### src/rtl/colour_sequence_engine_pkg.sv
// Shared encodings for the colour sequence game core: FSM states, screen codes, LFSR rule.
package colour_sequence_engine_pkg;

  // FSM state encodings
  localparam logic [2:0] ST_IDLE      = 3'd0;
  localparam logic [2:0] ST_SHOW_ON   = 3'd1;
  localparam logic [2:0] ST_SHOW_GAP  = 3'd2;
  localparam logic [2:0] ST_INPUT     = 3'd3;
  localparam logic [2:0] ST_PRESS     = 3'd4;
  localparam logic [2:0] ST_LEVEL_WIN = 3'd5;
  localparam logic [2:0] ST_GAME_OVER = 3'd6;

  // Screen codes understood by the pixel mux
  localparam logic [1:0] SCR_COLOUR = 2'd0;
  localparam logic [1:0] SCR_INTRO  = 2'd1;
  localparam logic [1:0] SCR_LEVEL  = 2'd2;
  localparam logic [1:0] SCR_OVER   = 2'd3;

  localparam logic [15:0] LFSR_TAPS = 16'hB400;

  // One step of the right-shifting Galois LFSR
  function automatic logic [15:0] lfsr_next(input logic [15:0] s);
    return (s >> 1) ^ (s[0] ? LFSR_TAPS : 16'h0000);
  endfunction

endpackage

### src/rtl/colour_sequence_engine_lfsr.sv
// 16-bit Galois LFSR with synchronous load and step enable.
module galois_lfsr16
  import colour_sequence_engine_pkg::*;
#(
  parameter logic [15:0] SEED = 16'hACE1
) (
  input  logic        clock,
  input  logic        reset,
  input  logic        enable,
  input  logic        load,
  input  logic [15:0] load_value,
  output logic [15:0] q
);

  // Load has priority over stepping; reset returns to the seed
  always_ff @(posedge clock) begin
    if (reset) begin
      q <= SEED;
    end else if (load) begin
      q <= load_value;
    end else if (enable) begin
      q <= lfsr_next(q);
    end
  end

endmodule

### src/rtl/colour_sequence_engine.sv
// Simon-style game core: shows an LFSR-generated colour sequence, then checks keypresses.
module colour_sequence_engine
  import colour_sequence_engine_pkg::*;
#(
  parameter int unsigned NUM_KEYS       = 4,
  parameter int unsigned MAX_LEN        = 16,
  parameter int unsigned START_LEN      = 2,
  parameter int unsigned FLASH_CYCLES   = 25000000,
  parameter int unsigned GAP_CYCLES     = 5000000,
  parameter int unsigned TIMEOUT_CYCLES = 0,
  parameter int unsigned SCORE_MAX      = 99,
  parameter logic [15:0] LFSR_SEED      = 16'hACE1
) (
  input  logic                clock,
  input  logic                reset,
  input  logic [NUM_KEYS-1:0] key,
  output logic [NUM_KEYS-1:0] colour_onehot,
  output logic [1:0]          screen,
  output logic [7:0]          level,
  output logic [6:0]          score,
  output logic                showing
);

  localparam int unsigned KW     = NUM_KEYS;
  localparam int unsigned IDXW   = $clog2(NUM_KEYS);
  localparam int unsigned IW     = $clog2(MAX_LEN + 1);
  localparam int unsigned TMAX_A = (FLASH_CYCLES > GAP_CYCLES) ? FLASH_CYCLES : GAP_CYCLES;
  localparam int unsigned TMAX   = (TMAX_A > TIMEOUT_CYCLES) ? TMAX_A : TIMEOUT_CYCLES;
  localparam int unsigned TW     = $clog2(TMAX + 1);

  logic [2:0]    state, state_nxt;
  logic [2:0]    pending, pending_nxt;
  logic [IW-1:0] idx, idx_nxt;
  logic [TW-1:0] timer, timer_nxt;
  logic [15:0]   game_seed, seed_nxt;
  logic [KW-1:0] key_prev;
  logic [KW-1:0] colour_nxt;
  logic [1:0]    screen_nxt;
  logic [7:0]    level_nxt;
  logic [6:0]    score_nxt;
  logic          showing_nxt;
  logic [15:0]   free_q, replay_q;
  logic          rep_load, rep_step;
  logic          press;
  logic          last_entry;

  function automatic logic [KW-1:0] to_onehot(input logic [15:0] v);
    return KW'(1) << v[IDXW-1:0];
  endfunction

  galois_lfsr16 #(.SEED(LFSR_SEED)) u_free (
    .clock      (clock),
    .reset      (reset),
    .enable     (1'b1),
    .load       (1'b0),
    .load_value (16'h0000),
    .q          (free_q)
  );

  galois_lfsr16 #(.SEED(LFSR_SEED)) u_replay (
    .clock      (clock),
    .reset      (reset),
    .enable     (rep_step),
    .load       (rep_load),
    .load_value (game_seed),
    .q          (replay_q)
  );

  assign press      = (key != '0) && (key_prev == '0);
  assign last_entry = (8'(idx) + 8'd1) == level;

  // Next-state and next-output logic
  always_comb begin
    state_nxt   = state;
    pending_nxt = pending;
    idx_nxt     = idx;
    timer_nxt   = timer;
    seed_nxt    = game_seed;
    colour_nxt  = colour_onehot;
    screen_nxt  = screen;
    level_nxt   = level;
    score_nxt   = score;
    showing_nxt = showing;
    rep_load    = 1'b0;
    rep_step    = 1'b0;
    case (state)
      ST_IDLE: begin
        if (press) begin
          seed_nxt    = (free_q == 16'h0000) ? 16'h0001 : free_q;
          score_nxt   = '0;
          level_nxt   = 8'(START_LEN);
          pending_nxt = ST_SHOW_ON;
          state_nxt   = ST_PRESS;
        end
      end
      ST_PRESS: begin
        if (key == '0) begin
          state_nxt   = pending;
          colour_nxt  = '0;
          showing_nxt = 1'b0;
          timer_nxt   = '0;
          case (pending)
            ST_SHOW_ON: begin
              rep_load    = 1'b1;
              idx_nxt     = '0;
              colour_nxt  = to_onehot(game_seed);
              showing_nxt = 1'b1;
              screen_nxt  = SCR_COLOUR;
            end
            ST_INPUT:     screen_nxt = SCR_COLOUR;
            ST_LEVEL_WIN: screen_nxt = SCR_LEVEL;
            ST_GAME_OVER: screen_nxt = SCR_OVER;
            default:      screen_nxt = SCR_INTRO;
          endcase
        end
      end
      ST_SHOW_ON: begin
        if (timer == TW'(FLASH_CYCLES - 1)) begin
          timer_nxt  = '0;
          colour_nxt = '0;
          state_nxt  = ST_SHOW_GAP;
        end else begin
          timer_nxt = timer + TW'(1);
        end
      end
      ST_SHOW_GAP: begin
        if (timer == TW'(GAP_CYCLES - 1)) begin
          timer_nxt = '0;
          if (last_entry) begin
            rep_load    = 1'b1;
            idx_nxt     = '0;
            showing_nxt = 1'b0;
            state_nxt   = ST_INPUT;
          end else begin
            rep_step   = 1'b1;
            idx_nxt    = idx + IW'(1);
            colour_nxt = to_onehot(lfsr_next(replay_q));
            state_nxt  = ST_SHOW_ON;
          end
        end else begin
          timer_nxt = timer + TW'(1);
        end
      end
      ST_INPUT: begin
        if (press) begin
          timer_nxt  = '0;
          colour_nxt = key;
          state_nxt  = ST_PRESS;
          if (key == to_onehot(replay_q)) begin
            score_nxt   = (score == 7'(SCORE_MAX)) ? score : score + 7'd1;
            idx_nxt     = idx + IW'(1);
            rep_step    = 1'b1;
            pending_nxt = last_entry ? ST_LEVEL_WIN : ST_INPUT;
          end else begin
            pending_nxt = ST_GAME_OVER;
          end
        end else if ((TIMEOUT_CYCLES != 0) && (timer == TW'(TIMEOUT_CYCLES - 1))) begin
          timer_nxt  = '0;
          screen_nxt = SCR_OVER;
          state_nxt  = ST_GAME_OVER;
        end else if (TIMEOUT_CYCLES != 0) begin
          timer_nxt = timer + TW'(1);
        end
      end
      ST_LEVEL_WIN: begin
        if (press) begin
          state_nxt = ST_PRESS;
          if (level < 8'(MAX_LEN)) begin
            level_nxt   = level + 8'd1;
            pending_nxt = ST_SHOW_ON;
          end else begin
            pending_nxt = ST_IDLE;
          end
        end
      end
      ST_GAME_OVER: begin
        if (press) begin
          pending_nxt = ST_IDLE;
          state_nxt   = ST_PRESS;
        end
      end
      default: state_nxt = ST_IDLE;
    endcase
  end

  // State, datapath and output registers
  always_ff @(posedge clock) begin
    if (reset) begin
      state         <= ST_IDLE;
      pending       <= ST_IDLE;
      idx           <= '0;
      timer         <= '0;
      game_seed     <= LFSR_SEED;
      key_prev      <= '0;
      colour_onehot <= '0;
      screen        <= SCR_INTRO;
      level         <= 8'(START_LEN);
      score         <= '0;
      showing       <= 1'b0;
    end else begin
      state         <= state_nxt;
      pending       <= pending_nxt;
      idx           <= idx_nxt;
      timer         <= timer_nxt;
      game_seed     <= seed_nxt;
      key_prev      <= key;
      colour_onehot <= colour_nxt;
      screen        <= screen_nxt;
      level         <= level_nxt;
      score         <= score_nxt;
      showing       <= showing_nxt;
    end
  end

endmodule
### config.mk
export PLATFORM = ihp-sg13g2
export DESIGN_NAME = colour_sequence_engine
export DESIGN_NICKNAME = d
export VERILOG_FILES = /design/src/rtl/colour_sequence_engine_pkg.sv /design/src/rtl/colour_sequence_engine_lfsr.sv /design/src/rtl/colour_sequence_engine.sv
export SDC_FILE = /design/constraint.sdc
export NUM_CORES = 1
export LEC_CHECK = 0
export ABC_AREA = 1
export BUFFER_PORTS_ARGS = -buffer_cell sg13g2_buf_2
export CORE_ASPECT_RATIO = 0.5
export CORE_MARGIN = 24
export CORE_UTILIZATION = 40
export DETAILED_ROUTE_END_ITERATION = 16
export PLACE_DENSITY_LB_ADDON = 0.08
export SLEW_MARGIN = 20
export SYNTH_ARGS = -nofsm -noshare
export SYNTH_HDL_FRONTEND = slang
export SYNTH_HIERARCHICAL = 1
export SYNTH_SLANG_ARGS = --single-unit
### constraint.sdc
create_clock -name clock -period 2.4 [get_ports clock]
set_clock_uncertainty 0.15 [all_clocks]
set_input_delay 0.24 -clock clock [delete_from_list [all_inputs] [get_ports clock]]
set_output_delay 0.24 -clock clock [all_outputs]
set_load 0.02 [all_outputs]
==> impl_metrics.json, run 1 <==
{
  "cts_max_level": 4,
  "synth_top_area_share_pct": 48.7,
  "grt_setup_unrepaired": "false",
  "power_density_nw_per_um2": 411,
  "endpoint_kind": "register",
  "synth_common_cells": "163 x nand2_1, 110 x dfrbpq_1, 73 x inv_1",
  "status": "complete, but fails checks",
  "holdPathStages": 4,
  "instances_no_fill": 939,
  "post_cts_resized": 0,
  "grt_max_degree": 20,
  "antenna_found_initial": 0,
  "r2r_setup_slack_ns": 0.33,
  "yosysMostFrequentCell": "nand2_1",
  "die_h_um": 166,
  "reg2regPathDepth": 15,
  "die_area_sq_um": 46900,
  "tapCellCount": 0,
  "p_total_mw": 5.26,
  "drt-pass1-iter-count": 4,
  "grt_pass1_vias": 5148,
  "antenna_cells": 0,
  "synth-seq-cells": 110,
  "grt_pass1_wl_um": 31400,
  "slew_viol_final": 0,
  "dp_slack_ns": 0.375,
  "max_cap_viol_count": 0,
  "routedWlPerCell_um": 20.4,
  "core-area_sq_um": 26600,
  "viasPerCell": 5.34,
  "ant_nets": 0,
  "gp_congestion": 0.455,
  "drive_above_1_share_pct": 8.63,
  "clk_latency_ns": 0.30,
  "wl_metal4_um": 229,
  "critical_path_class": "in2reg",
  "clkTransAtPathRegs_ns": 0.03,
  "violations": "fanout limit",
  "cp-start-kind": "primary input",
  "clkSinkCount": 110,
  "root_buffer": "buf_8",
  "slew_headroom_pct": 85.0,
  "routed_wl_um": 19100,
  "tightest_slew_ns": 0.376,
  "synth_area_leader_cell": "dfrbpq_1",
  "die_w_um": 283,
  "hold_viol_final": 0,
  "synth.area.top_cells": "dfrbpq_1 49%, nand2_1 11%, a21oi_1 5.9%",
  "fin_ws_ns": 0.304,
  "num_vias": 5015,
  "placed_cells": 916,
  "worstHoldStart": "reset",
  "wl_metal3_um": 8550,
  "crit_arrival_ns": 2.12,
  "synth.distinct_cells": 35,
  "ys_seq_area_share_pct": 48.7,
  "r2r_start": "idx[0]$_SDFFE_PP0P_",
  "cts_tree": "done",
  "io_buffers": 27,
  "yosys_most_used_dff": "dfrbpq_1",
  "leakage_nw": 911,
  "metal2Wirelength_um": 10300,
  "syn_area_per_cell_sq_um": 14.5,
  "min_period_ns": 2.10,
  "hold_path_end": "timer[21]$_SDFFE_PP0P_",
  "nNetsFinal": 945,
  "finalCritPeriodShare_pct": 87.3,
  "dp_hpwl_um": 14800,
  "syn2layout_area_growth_pct": 15.8,
  "synthesis.area_sq_um": 11100,
  "drv_fanout": 1,
  "critPathMaxFanout": 7,
  "track_usage_pct": 5.65,
  "finalSetupViolations": 0,
  "peakVddDrop_uv": 5660,
  "start_util_pct": 41.5,
  "overflow": 0,
  "crit_required_ns": 2.43,
  "cts_made_buffers": 17,
  "setup_tns_ns": 0,
  "fmax_mhz": 477,
  "cts_max_path_buffers": 2,
  "io_pins": 28,
  "netlist_instances": 761,
  "rows": 30,
  "hp-class": "in2reg",
  "drc": 0,
  "drtIter0Drc": 169,
  "yosys_warnings": 5,
  "timing.rr.end": "u_replay/q[14]$_SDFFE_PP0P_"
}
-- flip-flops by register name, summed over array words and instances, names as in the netlist --
register and flops:
colour_onehot 4, game_seed 16, idx 5, key_prev 4, level 8, pending 3
score 7, screen 2, showing 1, state 3, timer 25, u_free/q 16
u_replay/q 16
-- final cells by class --
cell class | count | area [sq um]
clock buffer | 17 | 749
clock inverter | 2 | 10.9
fill | 1613 | 13800
inverter | 82 | 492
multi-input combinational | 538 | 4700
sequential | 110 | 5390
tie | 128 | 929
timing repair buffer | 62 | 539
-- per-stage QoR --
stage	hold WS, ns	utilization [%]	instance area (sq um)
2_1_floorplan	0.114	-	12000
3_3_place_gp	0.128	45.0	12000
3_5_place_dp	0.134	45.0	12000
4_1_cts	0.0967	48.1	12800
5_1_grt	0.115	48.1	12800
6_report	0.100	48.1	12800
-- per-layer routing --
layer   global-route usage, %  share of wire (%)  up-vias
Metal5                      0                  0        -
Metal3                   9.23                 45       48
Metal1                      -                  -     2789
Metal2                   13.9                 54     2178
Metal4                      0                1.2        0
-- worst max path at each step --
stage	start	to	slack, ns	depth (start not counted)
2_1_floorplan	state[1]$_SDFFE_PP0P_	u_replay/q[12]$_SDFFE_PP0P_	0.61	17
3_3_place_gp	idx[0]$_SDFFE_PP0P_	u_replay/q[1]$_SDFFE_PP0P_	0.42	14
3_5_place_dp	idx[0]$_SDFFE_PP0P_	u_replay/q[14]$_SDFFE_PP0P_	0.38	15
4_1_cts	key[2]	u_replay/q[14]$_SDFFE_PP0P_	0.31	16
5_1_grt	idx[0]$_SDFFE_PP0P_	u_replay/q[12]$_SDFFE_PP0P_	0.1	16
6_report	key[2]	u_replay/q[14]$_SDFFE_PP0P_	0.30	16
-- cell families after synthesis --
group / Yosys count / share of synthesized area (%)
flops: 110 / 48.7
xor+xnor: 13 / 1.71
simple gates: 398 / 29.6
other cells: 4 / 0.263
compound gates: 127 / 11.1
buf+inv: 109 / 8.52
-- worst max-delay path, cell delays in order --
cell and delay, ns:
dlygate4sd3_1 0.36, buf_2 0.09, nor2_1 0.09, nand2_1 0.17, inv_1 0.10, a21oi_1 0.05, nand2_1 0.09, nand2_1 0.13
nand2_1 0.07, nor2_1 0.04, and2_1 0.16, nor2_2 0.16, buf_1 0.16, nand2_1 0.07, nor2b_1 0.08, nor2b_1 0.05
-- layout by cell type, fill, tap and decap left out, types with 17 or more instances in the layout --
cell / count
a21oi_1: 72
buf_1: 29
tiehi: 111
nand3_1: 40
nor2b_1: 20
dfrbpq_1: 110
nand2_1: 163
buf_2: 29
tielo: 17
nand2b_1: 19
inv_1: 75
nor2_1: 72
o21ai_1: 33
nor3_1: 36
-- what timing repair did --
action,CTS,global route
hold endpoints to repair,4,0
hold buffers,4,0
setup buffers,0,0
-- power by group --
part	switching, mW	internal [mW]	total [mW]
logic	0.611	0.320	0.932
clock network	0.534	1.00	1.54
registers	0.107	2.69	2.80
total	1.25	4.01	5.26
(Power assumes the default switching activity.)
==> run 2, diff against run 1 <==
--- a/config.mk
+++ b/config.mk
@@ -10,6 +10,7 @@
 export CORE_ASPECT_RATIO = 0.5
 export CORE_MARGIN = 24
 export CORE_UTILIZATION = 40
+export CTS_BUF_LIST = sg13g2_buf_8
 export DETAILED_ROUTE_END_ITERATION = 16
 export PLACE_DENSITY_LB_ADDON = 0.08
 export SLEW_MARGIN = 20
==> impl_metrics.json, run 2 (synthesis results as in run 1) <==
{
  "clk_latency_ns": 0.23,
  "hp-class": "in2reg",
  "grt_pass1_vias": 5110,
  "critical_path_class": "reg2reg",
  "max_cap_viol_count": 0,
  "crit_arrival_ns": 2.01,
  "nNetsFinal": 941,
  "overflow": 0,
  "drc": 0,
  "grt_max_degree": 20,
  "post_cts_resized": 0,
  "dp_hpwl_um": 14800,
  "finalSetupViolations": 0,
  "syn2layout_area_growth_pct": 12.1,
  "min_period_ns": 2.04,
  "regArea_sq_um": 5390,
  "violations": "fanout limit",
  "tapCellCount": 0,
  "final_cell_mix": "163 x nand2_1, 111 x tiehi, 110 x dfrbpq_1",
  "num_vias": 4969,
  "multi_input_area_sq_um": 4700,
  "post-cts-setup-buffer-count": 0,
  "ant_nets": 0,
  "cts_max_path_buffers": 2,
  "die_h_um": 166,
  "drt-pass1-iter-count": 4,
  "die_area_sq_um": 46900,
  "start_util_pct": 41.5,
  "crit_required_ns": 2.36,
  "io_pins": 28,
  "tightest_slew_ns": 0.375,
  "whs_ns": 0.0361,
  "grt_setup_unrepaired": "false",
  "cts_tree": "done",
  "antenna_cells": 0,
  "status": "complete, but fails checks",
  "largest_register_ffs": 25,
  "drive_above_1_share_pct": 8.66,
  "clkTransAtPathRegs_ns": 0.03,
  "viasPerCell": 5.31,
  "cts_hold_buf": 0,
  "largest_register": "timer",
  "drtIter0Drc": 177,
  "peakVddDrop_uv": 6940,
  "grt_pass1_wl_um": 31100,
  "hold_viol_final": 0,
  "slew_headroom_pct": 85.0,
  "final_common_cell": "nand2_1",
  "leakage_nw": 923,
  "die_w_um": 283,
  "power_density_nw_per_um2": 378,
  "antenna_found_initial": 0,
  "core-area_sq_um": 26600,
  "rows": 30,
  "critPathMaxFanout": 7,
  "finalCritPeriodShare_pct": 85.1,
  "setup_tns_ns": 0,
  "root_buffer": "buf_8",
  "endpoint_kind": "register",
  "slew_viol_final": 0,
  "drv_fanout": 1,
  "fmax_mhz": 490,
  "routedWlPerCell_um": 20.2,
  "cp-start-kind": "register",
  "routed_wl_um": 18900,
  "nFillCells": 1651,
  "cts_max_level": 4,
  "cts_made_buffers": 17,
  "clkSinkCount": 110,
  "track_usage_pct": 5.57,
  "gp_congestion": 0.455,
  "io_buffers": 27
}
## run 2: layout make-up
type,instances,area share (%)
sequential,110,43.5
multi-input combinational,538,37.9
tie,128,7.50
inverter,82,3.97
timing repair buffer,58,3.82
clock buffer,17,3.24
clock inverter,2,0.0878
## run 2: path summary, 6_finish.rpt
check,from,to,slack (ns),cells past startpoint
max,idx[0]$_SDFFE_PP0P_,u_replay/q[14]$_SDFFE_PP0P_,0.36,15
min,key[0],key_prev[0]$_SDFF_PP0_,0.04,3
max reg2reg,idx[0]$_SDFFE_PP0P_,u_replay/q[14]$_SDFFE_PP0P_,0.36,15
min reg2reg,level[6]$_SDFFE_PP0P_,level[6]$_SDFFE_PP0P_,0.14,2
## run 2: worst max-delay path: stages (launching register included)
cell,delay (ns)
dfrbpq_1,0.25
nand2_1,0.09
nor2_1,0.09
nand2_1,0.10
nand2b_1,0.08
a21oi_1,0.07
nor2_1,0.09
nand2_1,0.10
nand2_1,0.11
nand2_2,0.10
and2_1,0.18
nor2_2,0.16
buf_1,0.16
nand2_1,0.07
nor2b_1,0.08
nor2b_1,0.05
## run 2: per-stage QoR
stage / total power, mW / setup slack (ns) / utilization [%] / instance area [sq um] / cells
3_5_place_dp: 3.75 / 0.375 / 45.0 / 12000 / 916
2_1_floorplan: 3.57 / 0.614 / - / 12000 / 885
6_report: 4.69 / 0.357 / 46.6 / 12400 / 935
5_1_grt: 4.96 / 0.121 / 46.6 / 12400 / 935
3_3_place_gp: 3.75 / 0.419 / 45.0 / 12000 / 916
4_1_cts: 4.74 / 0.353 / 46.6 / 12400 / 935
## run 2: layer usage
metal	GRT usage (%)	routed length [um]
Metal5	0	0
Metal4	0	199
Metal3	9.26	8530
Metal2	13.6	10100
## run 2: power breakdown
part	internal, mW	switching, mW
registers	2.69	0.107
clock network	0.520	0.446
logic	0.317	0.609
total	3.52	1.16
==> run 3, diff against run 2 <==
--- a/config.mk
+++ b/config.mk
@@ -5,7 +5,6 @@
 export SDC_FILE = /design/constraint.sdc
 export NUM_CORES = 1
 export LEC_CHECK = 0
-export ABC_AREA = 1
 export BUFFER_PORTS_ARGS = -buffer_cell sg13g2_buf_2
 export CORE_ASPECT_RATIO = 0.5
 export CORE_MARGIN = 24
==> constraint.sdc (replaced) <==
create_clock -name clock -period 1.7 [get_ports clock]
set_clock_uncertainty 0.15 [all_clocks]
set_input_delay 0.17 -clock clock [delete_from_list [all_inputs] [get_ports clock]]
set_output_delay 0.17 -clock clock [all_outputs]
set_load 0.02 [all_outputs]
==> impl_metrics.json, run 3 <==
{
  "wl_metal4_um": 285,
  "finalSetupViolations": 3,
  "fin_util_pct": 49.7,
  "peakVddDrop_uv": 10500,
  "post_dp_cell_area_sq_um": 13200,
  "synth_common_cells": "110 x dfrbpq_1, 80 x nand2_1, 68 x nor2_1",
  "ys_seq_area_share_pct": 47.0,
  "ant_nets": 0,
  "clkSinkCount": 110,
  "core-area_sq_um": 28100,
  "cts_max_level": 4,
  "cts_max_path_buffers": 2,
  "critical_path_class": "reg2reg",
  "path_cells": "buf_1 > and2_2 > and4_1 > nand4_1 > buf_1 > a221oi_1 > a22oi_1 > buf_4 > buf_1 > nand2_1 > a21oi_2",
  "instances_no_fill": 983,
  "finalCritPeriodShare_pct": 100,
  "final_cell_mix": "111 x tiehi, 111 x buf_1, 106 x dfrbpq_1",
  "synth.distinct_cells": 36,
  "track_usage_pct": 5.75,
  "clkTransAtPathRegs_ns": 0.04,
  "drv_fanout": 1,
  "routed_wl_um": 20400,
  "viasPerCell": 5.30,
  "metal2Wirelength_um": 11500,
  "netlist_instances": 712,
  "placed_cells": 946,
  "min_period_ns": 1.70,
  "fmax_mhz": 587,
  "max_cap_viol_count": 0,
  "antenna_cells": 0,
  "crit_required_ns": 1.66,
  "syn_area_per_cell_sq_um": 16.1,
  "synth-seq-cells": 110,
  "routedWlPerCell_um": 20.8,
  "drt-pass1-iter-count": 4,
  "drc": 0,
  "dp_slack_ns": -0.0113,
  "cp-start-kind": "register",
  "root_buffer": "buf_8",
  "cp_common_cell": "buf_1",
  "die_h_um": 168,
  "synthesis.area_sq_um": 11500,
  "drtIter0Drc": 195,
  "synth.area.top_cells": "dfrbpq_1 47%, nand2_1 5.1%, o21ai_1 4.6%",
  "power_density_nw_per_um2": 380,
  "gp_congestion": 0.431,
  "die_w_um": 288,
  "clk_latency_ns": 0.24,
  "slew_headroom_pct": 88.2,
  "yosys_warnings": 5,
  "syn2layout_area_growth_pct": 21.6,
  "io_pins": 28,
  "wl_metal3_um": 8610,
  "rows": 31,
  "critPathMaxFanout": 8,
  "die_area_sq_um": 48200,
  "violations": "fanout limit, setup timing",
  "hp-class": "in2reg",
  "grt_setup_unrepaired": "true",
  "dp_hpwl_um": 15400,
  "synth_area_leader_cell": "dfrbpq_1",
  "overflow": 0,
  "top_layer_used": "Metal4",
  "yosysMostFrequentCell": "dfrbpq_1",
  "crit_arrival_ns": 1.67,
  "tightest_slew_ns": 0.296,
  "largest_register_ffs": 25,
  "critPathSlowestCell": "and4_1",
  "nNetsFinal": 989,
  "grt_pass1_vias": 5489,
  "cts_made_buffers": 17,
  "hold_viol_final": 0,
  "yosys_most_used_dff": "dfrbpq_1",
  "tapCellCount": 0,
  "slew_viol_final": 0,
  "drive_above_1_share_pct": 13.9,
  "grt_max_degree": 34,
  "status": "complete, but fails checks",
  "endpoint_kind": "register",
  "max_stage_delay_ns": 0.20,
  "largest_register": "timer",
  "cts_tree": "done",
  "start_util_pct": 40.9,
  "postLayoutCellArea_sq_um": 14000,
  "fin_ws_ns": -0.00384,
  "grt_pass1_wl_um": 33200,
  "antenna_found_initial": 0,
  "synth_top_area_share_pct": 47.0,
  "num_vias": 5212,
  "leakage_nw": 940,
  "io_buffers": 27
}
-- run 3: cell types whose count changed after synthesis, moves of 22 or more --
| cell | change |
|---|---|
| nand2_1 | -83 |
| inv_1 | -58 |
| a21oi_1 | -32 |
| nand2b_1 | +29 |
| o21ai_1 | +25 |
| buf_1 | +22 |
-- run 3: path summary, 6_finish.rpt --
path / depth (start not counted) / endpoint / slack (ns) / start
setup / recovery: 11 / colour_onehot[0]$_SDFFE_PP0P_ / -0.004 / timer[19]$_SDFFE_PP0P_
hold / removal: 3 / key_prev[1]$_SDFF_PP0_ / 0.07 / key[1]
setup reg to reg: 11 / colour_onehot[0]$_SDFFE_PP0P_ / -0.004 / timer[19]$_SDFFE_PP0P_
hold reg to reg: 2 / game_seed[8]$_SDFFE_PP0P_ / 0.14 / game_seed[8]$_SDFFE_PP0P_
-- run 3: metal layers --
metal   vias to the layer above  track usage (%)
Metal4                        0                0
Metal1                     2921                -
Metal2                     2224             14.2
Metal5                        -                0
Metal3                       67             9.25
-- run 3: cell families after synthesis --
| logic type | count (synthesis) | share of synthesized area [%] |
|---|---|---|
| XOR/XNOR | 44 | 5.57 |
| multiplexers | 29 | 4.87 |
| flip-flops | 110 | 47.0 |
| AO/OA/AOI/OAI | 122 | 10.4 |
| AND/OR/NAND/NOR | 337 | 26.1 |
| other | 4 | 0.253 |
| buffers and inverters | 66 | 5.88 |
-- run 3: metrics by stage --
| stage | setup TNS [ns] | hold WS, ns | power [mW] |
|---|---|---|---|
| after floorplan | -0.483 | 0.110 | 3.84 |
| after global placement | -0.00610 | 0.135 | 3.93 |
| after detailed placement | -0.0259 | 0.141 | 3.94 |
| after CTS | -0.0178 | 0.0557 | 5.34 |
| after global routing | -1.72 | 0.0463 | 5.51 |
| final | -0.00560 | 0.0746 | 5.30 |
-- run 3: critical path: cells and delay by family, from the launching register on --
kind | cells | cell delay, ns
simple gates | 4 | 0.55
compound gates | 3 | 0.31
flops | 1 | 0.19
buf+inv | 4 | 0.38
-- run 3: area by class of cell --
cell class                 instances  area (sq um)
tie                              128           929
inverter                          15          81.6
sequential                       110          5400
clock buffer                      17           401
multi-input combinational        532          5520
fill                            1666         14100
timing repair buffer             179          1610
clock inverter                     2          10.9
-- run 3: power by group --
| part | internal, mW | switching, mW |
|---|---|---|
| sequential | 3.52 | 0.0371 |
| combinational | 0.154 | 0.211 |
| clock | 0.734 | 0.645 |
| total | 4.40 | 0.893 |
-- run 3: timing repair --
item                                    CTS  global route
endpoints found under the hold margin     2             0
setup buffers                             2            14
pin swaps                                 9            31
cloned                                    0             0
hold buffers                              2             0
resized for setup                         2            37
endpoints found under the setup margin    6            64
